### src/rtl/lsu.sv
// Load/store unit: accepts core requests over valid/ready, drives a
// request/grant/rvalid memory port, and returns a one-cycle response with
// sign/zero-extended load data.
// Optional feature macro: LSU_MISALIGN_EN -- when defined, misaligned
// accesses execute (split into two beats when they cross a bus word);
// when undefined, every misaligned access faults.
module lsu #(
  parameter int unsigned XLEN = 32
) (
  input  logic              i_clk,
  input  logic              i_rst_n,
  input  logic              i_req_valid,
  output logic              o_req_ready,
  input  logic              i_req_store,
  input  logic [1:0]        i_req_size,
  input  logic              i_req_unsigned,
  input  logic [XLEN-1:0]   i_req_addr,
  input  logic [XLEN-1:0]   i_req_wdata,
  output logic              o_rsp_valid,
  output logic              o_rsp_fault,
  output logic [XLEN-1:0]   o_rsp_rdata,
  output logic              o_mem_req,
  input  logic              i_mem_gnt,
  output logic [XLEN-1:0]   o_mem_addr,
  output logic [XLEN/8-1:0] o_mem_we,
  output logic [XLEN-1:0]   o_mem_wdata,
  input  logic              i_mem_rvalid,
  input  logic [XLEN-1:0]   i_mem_rdata
);

  localparam int unsigned NB = XLEN / 8;
  localparam int unsigned OW = $clog2(NB);
  localparam int unsigned SW = $clog2(XLEN) + 1;

  typedef enum logic [2:0] {
    StIdle, StReq0, StWait0, StReq1, StWait1, StResp
  } state_e;

  state_e            r_state;
  logic              r_req_ready;
  logic              r_rsp_valid;
  logic              r_rsp_fault;
  logic [XLEN-1:0]   r_rsp_rdata;
  logic              r_mem_req;
  logic [XLEN-1:0]   r_mem_addr;
  logic [NB-1:0]     r_mem_we;
  logic [XLEN-1:0]   r_mem_wdata;
  logic              r_store;
  logic [1:0]        r_size;
  logic              r_unsigned;
  logic [OW-1:0]     r_off;
  logic              r_split;
  logic [XLEN-1:0]   r_b1_addr;
  logic [NB-1:0]     r_b1_we;
  logic [XLEN-1:0]   r_b1_wdata;
  logic [XLEN-1:0]   r_d0;

  // Request-side decode (valid only while idle).
  logic [OW-1:0]     w_off;
  logic [3:0]        w_bytes;
  logic [2*NB-1:0]   w_bmask;
  logic [2*NB-1:0]   w_mask;
  logic [SW-1:0]     w_sh0_in;
  logic [SW-1:0]     w_sh1_in;
  logic [XLEN-1:0]   w_addr0;
  logic [XLEN-1:0]   w_addr1;
  logic [XLEN-1:0]   w_wdata0;
  logic [XLEN-1:0]   w_wdata1;
  logic              w_split;
  logic              w_fault;

  // Load-side assembly and extension.
  logic [SW-1:0]     w_ld_sh0;
  logic [SW-1:0]     w_ld_sh1;
  logic [XLEN-1:0]   w_d0;
  logic [XLEN-1:0]   w_d1;
  logic [XLEN-1:0]   w_raw;
  logic [XLEN-1:0]   w_lowmask;
  logic              w_sign;
  logic [XLEN-1:0]   w_ext;

  // Decode the incoming request into beat addresses, byte enables and lane data.
  always_comb begin
    w_off   = i_req_addr[OW-1:0];
    w_bytes = 4'd1 << i_req_size;
    w_bmask = '0;
    unique case (i_req_size)
      2'b00: w_bmask = (2*NB)'(1);
      2'b01: w_bmask = (2*NB)'(3);
      2'b10: w_bmask = (2*NB)'(15);
      2'b11: w_bmask = (2*NB)'(8'hFF);
      default: w_bmask = '0;
    endcase
    w_mask   = w_bmask << w_off;
    w_sh0_in = SW'({w_off, 3'b000});
    w_sh1_in = SW'(XLEN) - w_sh0_in;
    w_addr0  = {i_req_addr[XLEN-1:OW], {OW{1'b0}}};
    w_addr1  = w_addr0 + XLEN'(NB);
    w_wdata0 = i_req_wdata << w_sh0_in;
    w_wdata1 = i_req_wdata >> w_sh1_in;
    w_split  = (5'(w_off) + 5'(w_bytes)) > 5'(NB);
`ifdef LSU_MISALIGN_EN
    w_fault  = (i_req_size == 2'b11) && (XLEN == 32);
`else
    w_fault  = ((i_req_size == 2'b11) && (XLEN == 32)) ||
               ((w_off & OW'(w_bytes - 4'd1)) != '0);
`endif
  end

  // Merge the two beats, then truncate to the access size and extend.
  always_comb begin
    w_ld_sh0 = SW'({r_off, 3'b000});
    w_ld_sh1 = SW'(XLEN) - w_ld_sh0;
    if (r_state == StWait1) begin
      w_d0 = r_d0;
      w_d1 = i_mem_rdata;
    end else begin
      w_d0 = i_mem_rdata;
      w_d1 = '0;
    end
    // A shift by XLEN (offset 0) yields zero, so d1 drops out for aligned words.
    w_raw     = (w_d0 >> w_ld_sh0) | (w_d1 << w_ld_sh1);
    w_lowmask = '1;
    w_sign    = w_raw[XLEN-1];
    unique case (r_size)
      2'b00: begin w_lowmask = XLEN'(8'hFF);         w_sign = w_raw[7];      end
      2'b01: begin w_lowmask = XLEN'(16'hFFFF);      w_sign = w_raw[15];     end
      2'b10: begin w_lowmask = XLEN'(32'hFFFF_FFFF); w_sign = w_raw[31];     end
      2'b11: begin w_lowmask = '1;                   w_sign = w_raw[XLEN-1]; end
      default: begin w_lowmask = '1;                 w_sign = w_raw[XLEN-1]; end
    endcase
    w_ext = w_raw & w_lowmask;
    if (!r_unsigned && w_sign) w_ext = w_ext | ~w_lowmask;
  end

  // Control FSM with all outputs registered.
  always_ff @(posedge i_clk or negedge i_rst_n) begin
    if (!i_rst_n) begin
      r_state     <= StIdle;
      r_req_ready <= 1'b1;
      r_rsp_valid <= 1'b0;
      r_rsp_fault <= 1'b0;
      r_rsp_rdata <= '0;
      r_mem_req   <= 1'b0;
      r_mem_addr  <= '0;
      r_mem_we    <= '0;
      r_mem_wdata <= '0;
      r_store     <= 1'b0;
      r_size      <= 2'b00;
      r_unsigned  <= 1'b0;
      r_off       <= '0;
      r_split     <= 1'b0;
      r_b1_addr   <= '0;
      r_b1_we     <= '0;
      r_b1_wdata  <= '0;
      r_d0        <= '0;
    end else begin
      unique case (r_state)
        StIdle: begin
          if (i_req_valid) begin
            r_req_ready <= 1'b0;
            r_store     <= i_req_store;
            r_size      <= i_req_size;
            r_unsigned  <= i_req_unsigned;
            r_off       <= w_off;
            r_split     <= w_split;
            r_b1_addr   <= w_addr1;
            r_b1_we     <= i_req_store ? w_mask[2*NB-1:NB] : '0;
            r_b1_wdata  <= i_req_store ? w_wdata1 : '0;
            if (w_fault) begin
              r_rsp_valid <= 1'b1;
              r_rsp_fault <= 1'b1;
              r_state     <= StResp;
            end else begin
              r_mem_req   <= 1'b1;
              r_mem_addr  <= w_addr0;
              r_mem_we    <= i_req_store ? w_mask[NB-1:0] : '0;
              r_mem_wdata <= i_req_store ? w_wdata0 : '0;
              r_state     <= StReq0;
            end
          end
        end
        StReq0: begin
          if (i_mem_gnt) begin
            if (r_store && r_split) begin
              // Back-to-back second store beat; mem_req stays high.
              r_mem_addr  <= r_b1_addr;
              r_mem_we    <= r_b1_we;
              r_mem_wdata <= r_b1_wdata;
              r_state     <= StReq1;
            end else begin
              r_mem_req   <= 1'b0;
              r_mem_addr  <= '0;
              r_mem_we    <= '0;
              r_mem_wdata <= '0;
              if (r_store) begin
                r_rsp_valid <= 1'b1;
                r_state     <= StResp;
              end else begin
                r_state     <= StWait0;
              end
            end
          end
        end
        StWait0: begin
          if (i_mem_rvalid) begin
            if (r_split) begin
              r_d0        <= i_mem_rdata;
              r_mem_req   <= 1'b1;
              r_mem_addr  <= r_b1_addr;
              r_mem_we    <= '0;
              r_mem_wdata <= '0;
              r_state     <= StReq1;
            end else begin
              r_rsp_valid <= 1'b1;
              r_rsp_rdata <= w_ext;
              r_state     <= StResp;
            end
          end
        end
        StReq1: begin
          if (i_mem_gnt) begin
            r_mem_req   <= 1'b0;
            r_mem_addr  <= '0;
            r_mem_we    <= '0;
            r_mem_wdata <= '0;
            if (r_store) begin
              r_rsp_valid <= 1'b1;
              r_state     <= StResp;
            end else begin
              r_state     <= StWait1;
            end
          end
        end
        StWait1: begin
          if (i_mem_rvalid) begin
            r_rsp_valid <= 1'b1;
            r_rsp_rdata <= w_ext;
            r_state     <= StResp;
          end
        end
        StResp: begin
          r_rsp_valid <= 1'b0;
          r_rsp_fault <= 1'b0;
          r_rsp_rdata <= '0;
          r_req_ready <= 1'b1;
          r_state     <= StIdle;
        end
        default: begin
          r_state     <= StIdle;
          r_req_ready <= 1'b1;
        end
      endcase
    end
  end

  assign o_req_ready = r_req_ready;
  assign o_rsp_valid = r_rsp_valid;
  assign o_rsp_fault = r_rsp_fault;
  assign o_rsp_rdata = r_rsp_rdata;
  assign o_mem_req   = r_mem_req;
  assign o_mem_addr  = r_mem_addr;
  assign o_mem_we    = r_mem_we;
  assign o_mem_wdata = r_mem_wdata;

endmodule
### config.mk
export PLATFORM = asap7
export DESIGN_NAME = lsu
export DESIGN_NICKNAME = d
export VERILOG_FILES = /design/src/rtl/lsu.sv
export SDC_FILE = /design/constraint.sdc
export NUM_CORES = 1
export LEC_CHECK = 0
export ABC_AREA = 1
export BUFFER_PORTS_ARGS = -buffer_cell BUFx4_ASAP7_75t_R
export CAP_MARGIN = 5
export CORE_MARGIN = 3
export CORE_UTILIZATION = 40
export CORNER = TC
export CTS_CLUSTER_SIZE = 10
export DETAILED_ROUTE_END_ITERATION = 7
export GPL_TIMING_DRIVEN = 0
export PLACE_DENSITY = 0.61
export RECOVER_POWER = 25
export SLEW_MARGIN = 5
export SYNTH_ARGS = -nofsm -noshare
export SYNTH_HDL_FRONTEND = slang
export SYNTH_SLANG_ARGS = --single-unit
### constraint.sdc
# times in ps, capacitances in fF
create_clock -name i_clk -period 330 [get_ports i_clk]
set_clock_uncertainty 20 [all_clocks]
set_input_delay 66 -clock i_clk [delete_from_list [all_inputs] [get_ports i_clk]]
set_output_delay 66 -clock i_clk [all_outputs]
set_load 0.5 [all_outputs]
; ---- Yosys cells after proc, flatten, opt, wreduce, memory -nomap -nowiden
; Index checks and enable logic that the tools add are counted.
[word_totals]
regBits = 214
latch_bits = 0
ramBits = 0
mem_bits_ro = 0
input_bits = 105
output_inout_bits = 104
wordCells = 149
mem_count = 0
[op_classes]
n_addsub = 5
n_mul = 0
n_div = 0
magnitude_cmp = 1
eq_ne = 21
shifts = 6
n_mux = 69
bitwise = 6
n_reduce_logical = 23
[ops]
columns = operator, count
row1 = 32-bit 2-to-1 mux, 21
row2 = 32-bit case mux with 4 select lines, 2
row3 = 32-bit case mux with 3 select lines, 2
row4 = 32-bit OR, 2
row5 = 4-bit 2-to-1 mux, 9
row6 = "32-bit by 3-bit adder with 32-bit output, second input constant", 1
row7 = 32-bit AND, 1
row8 = 32-bit inverter, 1
row9 = 8-bit case mux with 4 select lines, 1
row10 = 32-bit by 5-bit << shifter with 32-bit output, 1
row11 = 32-bit by 6-bit << shifter with 32-bit output, 1
row12 = 32-bit by 5-bit >> shifter with 32-bit output, 1
row13 = 32-bit by 6-bit >> shifter with 32-bit output, 1
row14 = 3-bit 2-to-1 mux, 9
row15 = "2-bit != test, second input constant", 10
row16 = 1-bit 2-to-1 mux, 18
row17 = 4-bit case mux with 4 select lines, 1
row18 = 3-bit case mux with 5 select lines, 1
row19 = "6-bit by 5-bit subtractor with 6-bit output, first input constant", 2
row20 = 9-bit AND reduction, 1
row21 = "2-bit == test, second input constant", 4
row22 = 8-bit AND reduction, 1
row23 = 8-bit by 2-bit << shifter with 8-bit output, 1
row24 = 7-bit AND reduction, 1
row25 = 29 further kinds, 38

; ---- Logic depth before layout (Yosys ltp)
; Gate-level depths: netlist (run 1).
[logic_depth]
ltp_word = 10
mapped_depth = 13
depth_no_buf = 11

; ---- Worst setup path after synthesis (run 1)
; OpenSTA, ideal clock, no wires.
[synth_path]
path_kind = register to register
startpoint = register r_state[2]
endpoint = register r_rsp_rdata[8], in the netlist o_rsp_rdata[8]
setup_ps = 27.1
arrival_ps = 322.3
required_ps = 282.9
setup_slack_ps = -39.4
stages_incl_launch_ff = 12
n_path_buf = 1
period_less_slack_ps = 369.4
path_cell_list = DFFASRHQNx1 -> INVx2 -> NAND2x1 -> NOR2x2 -> AND3x1 -> INVx1 -> OAI22x1 -> OAI21x1 -> AOI21x1 -> BUFx6f -> AOI21x1 -> OAI21x1
[synth_between]
elab_chain_cells = 10
word_cells_on_any_way = 22
classes_between = eq/ne: 6 / shift: 2 / mux: 8 / bitwise: 3 / reduce/logical: 3
[synth_rtl]
columns = element, line
row1 = start: declaration, 39  ; state_e r_state;
row2 = start signal: assignment, 139  ; r_state <= StIdle;
row3 = start signal: assignment, 173  ; r_state <= StResp;
row4 = start signal: assignment, 179  ; r_state <= StReq0;
row5 = 3-bit == test, "114, 158"
row6 = 32-bit 2-to-1 mux, 114  ; if (r_state == StWait1) begin
row7 = 32-bit by 6-bit << shifter with 32-bit output / 32-bit by 5-bit >> shifter with 32-bit output (equally long branches), 122  ; w_raw = (w_d0 >> w_ld_sh0) | (w_d1 << w_ld_sh1);
row8 = 32-bit OR, 122
row9 = 1-bit case mux with 3 select lines / 32-bit AND (equally long branches), "125, 132"
row10 = 1-bit logical AND / 32-bit OR (equally long branches), 133  ; if (!r_unsigned && w_sign) w_ext = w_ext | ~w_lowmask;
row11 = 32-bit 2-to-1 mux, 133
row12 = 32-bit 2-to-1 mux, 207  ; if (r_split) begin
row13 = 32-bit 2-to-1 mux, 206  ; if (i_mem_rvalid) begin
row14 = 32-bit case mux with 3 select lines, 158  ; unique case (r_state)
row15 = end signal: assignment, 216  ; r_rsp_rdata <= w_ext;
row16 = end signal: assignment, 238  ; r_rsp_rdata <= w_ext;
row17 = end: declaration, 43  ; logic [XLEN-1:0] r_rsp_rdata;
; Parallel ways exist; a longest one is shown, timed or not. The select of a mux whose other input is x is not followed.
; A chain may end at the register's enable or synchronous reset.

; ---- Final worst setup path (run 1)
[layout_path]
startpoint = register r_state[0]
endpoint = register r_mem_addr[27], in the netlist o_mem_addr[27]
[layout_between]
elab_chain_cells = 3
word_cells_on_any_way = 13
classes_between = eq/ne: 9 / mux: 1 / reduce/logical: 3
[layout_rtl]
columns = element, line
row1 = "3-bit by 2-bit == test with 1-bit output, or another cell as far along", 158
row2 = 4-bit nonzero test (no line) / 2-bit != test (equally long branches), n/a
row3 = 7-bit AND reduction (no line), n/a
row4 = end signal: assignment, 176  ; r_mem_addr <= w_addr0;
row5 = end signal: assignment, 187  ; r_mem_addr <= r_b1_addr;
row6 = end signal: assignment, 210  ; r_mem_addr <= r_b1_addr;
row7 = end: declaration, 45  ; logic [XLEN-1:0] r_mem_addr;
; Parallel ways exist; a longest one is shown, timed or not.

==> run_results.csv, run 1 <==
group,metric,value,unit
global_routing,grt_usage,9.128,%
timing,slew_headroom,-3.212,%
timing,setup_viol,95,
final_layout,utilization,55.03,%
placed_design,io_buffers,206,
hold_path,holdCritPathClass,"in2reg",
routing,antenna_left,0,
final_layout,drive_gt1_share,31.49,%
status,violations,"slew limit, setup timing",
global_routing,grt_max_degree,75,
routing,drtPass1Iterations,4,
yosys,seq_area_frac_synth,41.15,%
setup_path,crit_arrival,403,ps
die,die_height,27.57,microns
final_layout,finalNetCount,2153,
power,powerDensity,21090,mW/mm^2
die,die_width,27.57,microns
power,p_leak,196.4,nW
final_layout,diodes,0,
timing,tightest_slew,330.3,ps
placed_design,dpl-instance-area,222.1,sq um
yosys,synth-seq-cells,202,
die,die_area,760.1,sq um
timing,setup_ws,-24.86,ps
clock_network,cts_sinks,202,
setup_path,critPathLaunch,"r_state[0]$_DFFE_PN0P_",
timing,min_period,354.9,ps
timing,hold_viol_final,0,
routing,avgViaCountPerCell,7.355,
routing,post_drt_wl_per_cell,2.761,microns
clock_network,cts.path.max_buffers,3,
setup_path,crit_type,"reg2reg",
die,core_area,452.6,sq um
hold_path,min-delay-start,"i_req_addr[2]",
global_routing,grt_overflow,0,
clock_network,insertion_delay,95,ps
power,ir_drop,8.579,mV
setup_path,reg2reg_from,"r_state[0]$_DFFE_PN0P_",
status,status,"finished, violations left",
placed_design,gp_congestion,0.6318,
clock_network,cts_buffers,24,
die,ioPinCount,209,
yosys,synth.avg_cell_area,0.1269,sq um
routing,drtIter0Drc,353,
final_layout,area_growth,33.85,%
timing,finalCritPeriodShare,107.5,%
setup_path,critPathLaunchType,"flip-flop",
setup_path,end_kind,"flip-flop",
yosys,synthCells,1466,
yosys,yosys_warnings,1,
power,total_power,5.253,mW
setup_path,crit_required,379,ps
routing,wl,6086,microns
timing,rsz0062_at_grt,"true",
timing,fmax,2818,MHz
global_routing,grt_pass1_vias,14600,
clock_network,cts_max_level,1,
routing,vias,16210,
yosys,netlist_area,186.1,sq um
setup_path,cp_max_fo,5,
timing,slew_violations,34,
yosys,synthDistinctLibCells,35,
routing,drc,0,
placed_design,dp_hpwl,4533,microns
die,start_util,41.12,%
clock_network,cts_root_buf,"BUFx8",
final_layout,final_cell_area,249.1,sq um
global_routing,grt_first_pass_wirelength,8803,microns
job,maxCapViolCount,0,
clock_network,cts.reportedPaths.clkPinSlew,11,ps
clock_network,cts_tree,"built",
die,rows,78,
final_layout,fillers,2577,
[cell usage after synthesis (all sizes together)]
library cell | number | area [sq um]
OA211 | 3 | 0.3499
OR4 | 3 | 0.3062
OAI21 | 44 | 5.132
AND3 | 41 | 3.587
OAI22 | 17 | 2.479
NAND2 | 86 | 7.582
XOR2 | 5 | 0.8019
INV | 235 | 10.31
AO221 | 9 | 1.312
AND5 | 2 | 0.2333
AO22 | 2 | 0.2624
OR2 | 1 | 0.08748
AND2 | 80 | 7.057
OA21 | 36 | 3.674
TIEHI | 1 | 0.04374
XNOR2 | 7 | 1.123
AOI21 | 56 | 6.532
BUF | 96 | 7.538
AOI22 | 8 | 1.166
DFFASRHQN | 202 | 76.57
AND4 | 9 | 0.9185
AO32 | 79 | 9.215
AOI211 | 2 | 0.3499
NAND3 | 5 | 0.8019
TIELO | 1 | 0.04374
AO21 | 231 | 20.21
NOR3 | 5 | 0.8019
NOR2 | 170 | 14.99
OR3 | 30 | 2.624
[final cells by class]
cell class | instances | area [sq um] | area share [%]
buffer | 93 | 11.08 | 4.448
sequential | 202 | 76.57 | 30.74
multi-input combinational | 931 | 92.61 | 37.18
timing repair buffer | 357 | 36.97 | 14.84
tap | 156 | 4.549 | 1.826
tie | 204 | 8.923 | 3.582
inverter | 235 | 10.48 | 4.208
clock buffer | 25 | 7.582 | 3.044
clock inverter | 1 | 0.3208 | 0.1288
[per-stage QoR]
| stage | hold WS, ps | setup TNS, ps | setup WS, ps | std cells |
|---|---|---|---|---|
| final | 2.658 | -1505 | -24.86 | 2204 |
| after global routing | 0.09071 | -2887 | -32.05 | 2204 |
| after CTS | 0.1821 | -1125 | -20.15 | 2179 |
| after detailed placement | 36.74 | -9103 | -88.37 | 2033 |
| after global placement | 36.58 | -8746 | -84.51 | 2030 |
| after floorplan | 19.33 | -2795 | -32.25 | 1668 |
[what timing repair did]
item | CTS | global route
cloned | 7 | 10
pin swaps | 25 | 13
gates resized for setup | 117 | 59
hold endpoints to repair | 126 | 1
hold buffers | 81 | 1
endpoints found under the setup margin | 157 | 142
setup buffers | 34 | 15
[worst max-delay path: stages (launching register included)]
cell,delay [ps]
DFFASRHQNx1,59
BUFx6f,24
AND2x4,22
BUFx3,21
AO32x1,33
OR3x1,36
NOR2x2,21
BUFx6f,25
BUFx12f,20
BUFx12f,22
AO21x1,18
[layout by cell type (no fill, tap or decap), drive strengths merged]
master and instances:
NAND3 5, NOR3 5, XOR2 5, AO22 2, TIEHI 202, AND3 41, NOR2 170, OAI21 44
BUF 475, AOI21 56, OR4 3, OR2 1, AO21 231, AND2 80, INV 235, OA211 3
OAI22 17, AO221 9, AND4 9, NAND2 86, CKINVDC 1, AOI211 2, TIELO 2, AND5 2
OR3 30, OA21 36, XNOR2 7, AOI22 8, DFFASRHQN 202, AO32 79
[final timing paths]
path / cells after the start / slack, ps / endpoint
min in group asynchronous: 4 / 67 / r_d0[25]$_DFFE_PN0P_
max reg2reg: 10 / -25 / o_mem_addr[27]$_DFFE_PN0P_
max in group asynchronous: 6 / 3 / r_b1_addr[18]$_DFFE_PN0P_
min: 4 / 3 / r_b1_addr[2]$_DFFE_PN0P_
min reg2reg: 1 / 36 / o_rsp_rdata[31]$_DFFE_PN0P_
max: 10 / -25 / o_mem_addr[27]$_DFFE_PN0P_
[sequential cells by signal, indices dropped and copies added (netlist names), 2 cells and up]
register / cells
o_mem_wdata: 32
o_rsp_rdata: 32
r_d0: 32
o_mem_addr: 30
r_b1_addr: 30
r_b1_wdata: 24
o_mem_we: 4
r_b1_we: 4
r_state: 3
r_off: 2
r_size: 2
[power breakdown]
group	switching (mW)	total, mW	internal, mW
registers	0.194	1.31	1.12
clock network	0.299	0.784	0.485
logic	1.58	3.16	1.58
[logic make-up after synthesis]
group | share of synthesized area [%]
XOR/XNOR | 1.034
flip-flops | 41.15
AO/OA/AOI/OAI | 27.23
other | 0.04701
AND/OR/NAND/NOR | 20.95
buffers and inverters | 9.589
[layer usage]
layer,GRT usage (%),wire [microns]
M7,0,0
M6,0,0
M5,2.787,287
M4,3.931,790
M3,18.26,2885
M2,19.56,2123
Note: power is estimated with default switching activity, not from simulation.
==> run 2: changes to the inputs <==
--- a/config.mk
+++ b/config.mk
@@ -7,14 +7,13 @@
 export LEC_CHECK = 0
 export ABC_AREA = 1
 export BUFFER_PORTS_ARGS = -buffer_cell BUFx4_ASAP7_75t_R
-export CAP_MARGIN = 5
 export CORE_MARGIN = 3
 export CORE_UTILIZATION = 40
 export CORNER = TC
 export CTS_CLUSTER_SIZE = 10
 export DETAILED_ROUTE_END_ITERATION = 7
 export GPL_TIMING_DRIVEN = 0
-export PLACE_DENSITY = 0.61
+export PLACE_DENSITY = 0.71
 export RECOVER_POWER = 25
 export SLEW_MARGIN = 5
 export SYNTH_ARGS = -nofsm -noshare
==> constraint.sdc (replaced) <==
# times in ps, capacitances in fF
create_clock -name i_clk -period 410 [get_ports i_clk]
set_clock_uncertainty 20 [all_clocks]
set_input_delay 82 -clock i_clk [delete_from_list [all_inputs] [get_ports i_clk]]
set_output_delay 82 -clock i_clk [all_outputs]
set_load 0.5 [all_outputs]
==> run 2 against run 1 <==
The run ends with slew limit unresolved. Combinational power shrank 36%. Clock power shrank 19%. Worst hold slack gained 1.1 ps. Largest cell class unchanged. Highest routed layer unchanged.
==> run_results.csv, run 2 (same netlist as run 1, synthesis figures left out) <==
group,metric,value,unit
power,p_leak,168.8,nW
clock_network,cts_tree,"built",
routing,drc,0,
timing,setup_ws,9.553,ps
die,core_area,452.6,sq um
clock_network,cts_sinks,202,
clock_network,cts_max_level,1,
final_layout,finalNetCount,2050,
setup_path,max_stage_delay,71,ps
clock_network,insertion_delay,95,ps
final_layout,fin_cells,2101,
clock_network,cts.reportedPaths.clkPinSlew,13,ps
placed_design,io_buffers,206,
setup_path,cp_max_fo,10,
setup_path,crit_chain,"INVx1 -> NAND2x2 -> NOR2x1 -> OA21x2 -> OR3x1 -> NOR2x2 -> BUFx3 -> BUFx3 -> AO21x1",
setup_path,cp_slowest_cell,"DFFASRHQNx1",
placed_design,dp_hpwl,4475,microns
timing,rsz0062_at_grt,"false",
status,violations,"slew limit",
die,die_area,760.1,sq um
setup_path,critical-path-top-delay-family,"simple AND/OR/NAND/NOR gates",
job,maxCapViolCount,0,
timing,tightest_slew,378.9,ps
timing,finalCritPeriodShare,97.67,%
final_layout,drive_gt1_share,26.27,%
routing,drtIter0Drc,370,
final_layout,register_area,76.57,sq um
timing,hold_viol_final,0,
global_routing,grt_usage,8.747,%
routing,drtPass1Iterations,4,
global_routing,grt_max_degree,77,
final_layout,mostFrequentLayoutCells,"233 x INVx1, 231 x AO21x1, 205 x BUFx4, 202 x DFFASRHQNx1, 202 x TIEHIx1",
setup_path,crit_arrival,450,ps
die,die_height,27.57,microns
placed_design,gp_congestion,0.6524,
clock_network,cts_buffers,24,
timing,hold-worst-slack,3.740,ps
status,status,"finished, violations left",
clock_network,cts_root_buf,"BUFx8",
final_layout,fillers,2407,
routing,antenna_left,0,
power,total_power,3.718,mW
routing,wl,5768,microns
placed_design,placed_cells,2032,
hold_path,holdCritPathClass,"in2reg",
timing,slew_violations,127,
timing,min_period,400.4,ps
global_routing,grt_overflow,0,
placed_design,dp_slack,-7.609,ps
setup_path,critPathMostFrequentCell,"BUFx3",
final_layout,diodes,0,
setup_path,crit_type,"reg2reg",
timing,setup_viol,0,
routing,vias,15780,
routing,post_drt_wl_per_cell,2.745,microns
final_layout,final_common_cell,"INVx1",
timing,slew_headroom,-18.41,%
timing,tns,0,ps
die,die_width,27.57,microns
setup_path,crit_buf_inv,3,
die,start_util,41.12,%
setup_path,crit_required,459,ps
power,ir_drop,6.559,mV
setup_path,end_kind,"flip-flop",
timing,fmax,2497,MHz
routing,avgViaCountPerCell,7.510,
global_routing,grt_first_pass_wirelength,8477,microns
final_layout,multi_input_area,91.65,sq um
power,powerDensity,16030,mW/mm^2
final_layout,area_growth,24.67,%
setup_path,critPathLaunchType,"flip-flop",
die,ioPinCount,209,
die,rows,78,
global_routing,grt_pass1_vias,14170,
clock_network,cts.path.max_buffers,3,
==> run 2: final cells by class <==
type                       instances  area share [%]
buffer                            96           3.249
multi-input combinational        931           39.50
clock inverter                     2          0.3770
inverter                         235           4.443
clock buffer                      24           3.130
sequential                       202           33.00
tie                              204           3.846
timing repair buffer             251           10.49
tap                              156           1.961
==> run 2: worst paths after layout <==
check / start / endpoint / cells past startpoint / slack, ps
min in group asynchronous: i_rst_n / o_mem_wdata[25]$_DFFE_PN0P_ / 4 / 34
worst min register to register: o_rsp_rdata[29]$_DFFE_PN0P_ / o_rsp_rdata[29]$_DFFE_PN0P_ / 1 / 36
worst max-delay path: r_state[1]$_DFFE_PN0P_ / o_mem_wdata[29]$_DFFE_PN0P_ / 9 / 10
max in group asynchronous: i_rst_n / r_b1_addr[19]$_DFFE_PN0P_ / 5 / 103
worst min-delay path: i_mem_rdata[6] / r_d0[6]$_DFFE_PN0P_ / 2 / 4
worst max register to register: r_state[1]$_DFFE_PN0P_ / o_mem_wdata[29]$_DFFE_PN0P_ / 9 / 10
==> run 2: what timing repair did <==
action                                  in CTS  in global routing
hold endpoints to repair                    92                  2
hold buffers                                37                  2
endpoints found under the setup margin      59                 58
pin swaps                                    0                  0
setup buffers                                3                  1
cloned                                       0                  0
resized for setup                            1                  0
==> run 2: where the power goes <==
group	internal (mW)	switching, mW
clock	0.381	0.254
combinational	0.888	1.14
sequential	0.898	0.159
==> run 2: stage by stage <==
stage | cell area [sq um] | utilization, %
after floorplan | 194.9 | -
after global placement | 220.5 | 48.72
after detailed placement | 221.4 | 48.92
after CTS | 232.6 | 51.39
after global routing | 232.0 | 51.26
final | 232.0 | 51.26
==> run 2: metal layers <==
layer  global-route usage (%)  wire length [microns]
M7                          0                      0
M6                          0                      0
M5                      1.902                    207
M4                      4.081                    879
M3                      17.67                   2754
M2                      18.94                   1927
==> run 3: changes to the inputs <==
--- a/config.mk
+++ b/config.mk
@@ -13,7 +13,7 @@
 export CTS_CLUSTER_SIZE = 10
 export DETAILED_ROUTE_END_ITERATION = 7
 export GPL_TIMING_DRIVEN = 0
-export PLACE_DENSITY = 0.71
+export PLACE_DENSITY = 0.66
 export RECOVER_POWER = 25
 export SLEW_MARGIN = 5
 export SYNTH_ARGS = -nofsm -noshare
==> run 3 against run 2 <==
The run still ends with slew limit unresolved. Total power shrank 0.25%. First-iteration DRC count fell by 8.1%. Core utilization decreased by 0.19 points. Combinational power is essentially flat. Design area is 0.36% lower. Critical endpoint is now o_mem_addr[30]$_DFFE_PN0P_. Largest cell class unchanged. Highest routed layer is now M6.
==> run_results.csv, run 3 (same netlist as run 1, synthesis figures left out) <==
group,metric,value,unit
status,status,"finished, violations left",
status,violations,"slew limit",
timing,slew_headroom,-6.842,%
routing,drtIter0Drc,340,
power,sequentialPowerShare,28.5,%
setup_path,critPathLaunch,"r_state[2]$_DFFE_PN0P_",
setup_path,cp_num_cells,9,
hold_path,holdCritPathClass,"in2reg",
setup_path,crit_chain,"INVx2 -> BUFx3 -> NOR2x1 -> AO32x1 -> OR3x1 -> NOR2x2 -> BUFx4f -> BUFx3 -> AO21x1",
placed_design,io_buffers,206,
global_routing,grt_pass1_vias,14140,
setup_path,max_stage_delay,73,ps
final_layout,utilization,51.07,%
power,switching_share,41.35,%
global_routing,grt_max_degree,67,
clock_network,insertion_delay,92,ps
setup_path,cp_slowest_cell,"DFFASRHQNx1",
global_routing,grt_first_pass_wirelength,8441,microns
die,die_area,760.1,sq um
final_layout,diodes,0,
placed_design,dp_hpwl,4482,microns
clock_network,cts_buffers,24,
routing,drc,0,
power,ir_drop,6.961,mV
routing,post_drt_wl_per_cell,2.745,microns
setup_path,crit_arrival,450,ps
die,core_area,452.6,sq um
global_routing,grt_overflow,0,
die,die_height,27.57,microns
setup_path,cp_max_fo,10,
timing,hold_viol_final,0,
power,powerDensity,16040,mW/mm^2
setup_path,critPathMostFrequentCell,"BUFx3",
clock_network,cts.reportedPaths.clkPinSlew,12,ps
timing,slew_violations,96,
clock_network,cts_tree,"built",
setup_path,crit_required,459,ps
placed_design,placed_cells,2033,
setup_path,r2r-end,"o_mem_addr[30]$_DFFE_PN0P_",
power,p_leak,168.5,nW
power,switchingPower,1.534,mW
routing,wl,5732,microns
power,clockPowerShare,17.1,%
timing,setup_viol,0,
clock_network,cts_max_level,1,
placed_design,gp_congestion,0.6394,
clock_network,cts_sinks,202,
timing,tightest_slew,341.9,ps
routing,wl_m2,1976,microns
final_layout,drive_gt1_share,25.78,%
routing,antenna_left,0,
routing,wl_m4,804,microns
routing,wl_m3,2677,microns
setup_path,critPathCapture,"o_mem_addr[30]$_DFFE_PN0P_",
power,share_comb_of_total_power,54.5,%
clock_network,cts_root_buf,"BUFx8",
clock_network,cts.path.max_buffers,3,
setup_path,ff2ff_setup_slack,9,ps
final_layout,finalNetCount,2037,
global_routing,grt_usage,8.730,%
final_layout,mostFrequentLayoutCells,"233 x INVx1, 230 x AO21x1, 205 x BUFx4, 202 x DFFASRHQNx1, 202 x TIEHIx1",
final_layout,area_growth,24.22,%
timing,rsz0062_at_grt,"false",
die,start_util,41.12,%
final_layout,fin_cells,2088,
die,ioPinCount,209,
routing,vias,15380,
die,die_width,27.57,microns
final_layout,final_common_cell,"INVx1",
setup_path,end_kind,"flip-flop",
power,p_int,2.175,mW
setup_path,reg2reg_from,"r_state[2]$_DFFE_PN0P_",
timing,finalCritPeriodShare,97.86,%
setup_path,crit_type,"reg2reg",
setup_path,critical-path-top-delay-family,"buffers and inverters",
die,rows,78,
routing,avgViaCountPerCell,7.367,
setup_path,critPathLaunchType,"flip-flop",
job,maxCapViolCount,0,
timing,min_period,401.2,ps
setup_path,crit_buf_inv,4,
routing,drtPass1Iterations,4,
setup_path,reg2reg_depth,9,
timing,fmax,2492,MHz
run 3: changes by cell type in the layout (fill, tap and decap cells not counted):
| cell | before | now |
|---|---|---|
| BUFx2 | 117 | 104 |
| AO21x2 | 0 | 1 |
| BUFx4f | 0 | 1 |
| NAND2x2 | 2 | 1 |
| BUFx3 | 21 | 19 |
| NAND2x1 | 84 | 85 |
| BUFx24 | 0 | 1 |
| BUFx16f | 21 | 22 |
| AO21x1 | 231 | 230 |
| CKINVDCx20 | 1 | 0 |
run 3: metal layers:
| layer | vias to the layer above | part of all wire (%) | track usage, % |
|---|---|---|---|
| M7 | - | 0 | 0 |
| M6 | 0 | 0.017 | 0 |
| M5 | 2 | 4.8 | 2.509 |
| M4 | 188 | 14 | 4.106 |
| M3 | 1097 | 47 | 17.30 |
| M2 | 8499 | 34 | 18.74 |
| M1 | 5597 | - | - |
run 3: worst min-delay path: cells and delay by family:
kind / cells / cell delay [ps]
compound gates: 1 / 9
simple gates: 1 / 13
buf+inv: 1 / 25
run 3: final cells by class:
class / instances / area (sq um)
tie cells: 204 / 8.923
multi-input cells: 931 / 91.61
clock buffers: 25 / 7.582
inverters: 235 / 10.31
fillers: 2490 / 221.5
plain buffers: 96 / 7.582
repair buffers: 238 / 23.72
well taps: 156 / 4.549
clock inverters: 1 / 0.3208
flip-flops and latches: 202 / 76.57
run 3: how the worst min path moves through the flow:
stage                                      from                          end  slack (ps)  depth (start not counted)
finish                            i_req_addr[7]     r_b1_addr[7]$_DFFE_PN0P_           5                          3
global placement    o_rsp_rdata[29]$_DFFE_PN0P_  o_rsp_rdata[29]$_DFFE_PN0P_          37                          1
global route                    i_mem_rdata[12]         r_d0[12]$_DFFE_PN0P_         0.3                          2
detailed placement     r_b1_addr[9]$_DFFE_PN0P_     r_b1_addr[9]$_DFFE_PN0P_          37                          1
CTS                              i_mem_rdata[8]          r_d0[8]$_DFFE_PN0P_        0.09                          2
floorplan           o_rsp_rdata[29]$_DFFE_PN0P_  o_rsp_rdata[29]$_DFFE_PN0P_          35                          1
run 3: power groups by stage:
stage	clock [mW]	combinational, mW	sequential [mW]
after floorplan	0	1.51	1.05
after global placement	0	1.99	1.06
after detailed placement	0	2.01	1.07
after CTS	0.640	2.03	1.06
after global routing	0.661	2.12	1.07
final	0.633	2.02	1.06
run 3: metrics by stage:
| step | total power [mW] | area, sq um | setup TNS [ps] | worst slack, ps | hold WS [ps] |
|---|---|---|---|---|---|
| final | 3.709 | 231.2 | 0 | 8.786 | 4.685 |
| after global routing | 3.854 | 231.2 | 0 | 0.9806 | 0.3166 |
| after CTS | 3.722 | 231.7 | 0 | 6.013 | 0.09411 |
| after detailed placement | 3.074 | 221.9 | -380.5 | -9.920 | 36.94 |
| after global placement | 3.058 | 220.5 | -363.7 | -9.535 | 36.60 |
| after floorplan | 2.554 | 194.9 | 0 | 40.59 | 34.68 |
run 3: repair_timing:
item | in CTS | in global routing
endpoints found under the setup margin | 60 | 43
pin swaps | 0 | 1
resized for setup | 0 | 3
hold buffers | 24 | 3
setup buffers | 2 | 0
hold endpoints to repair | 60 | 3
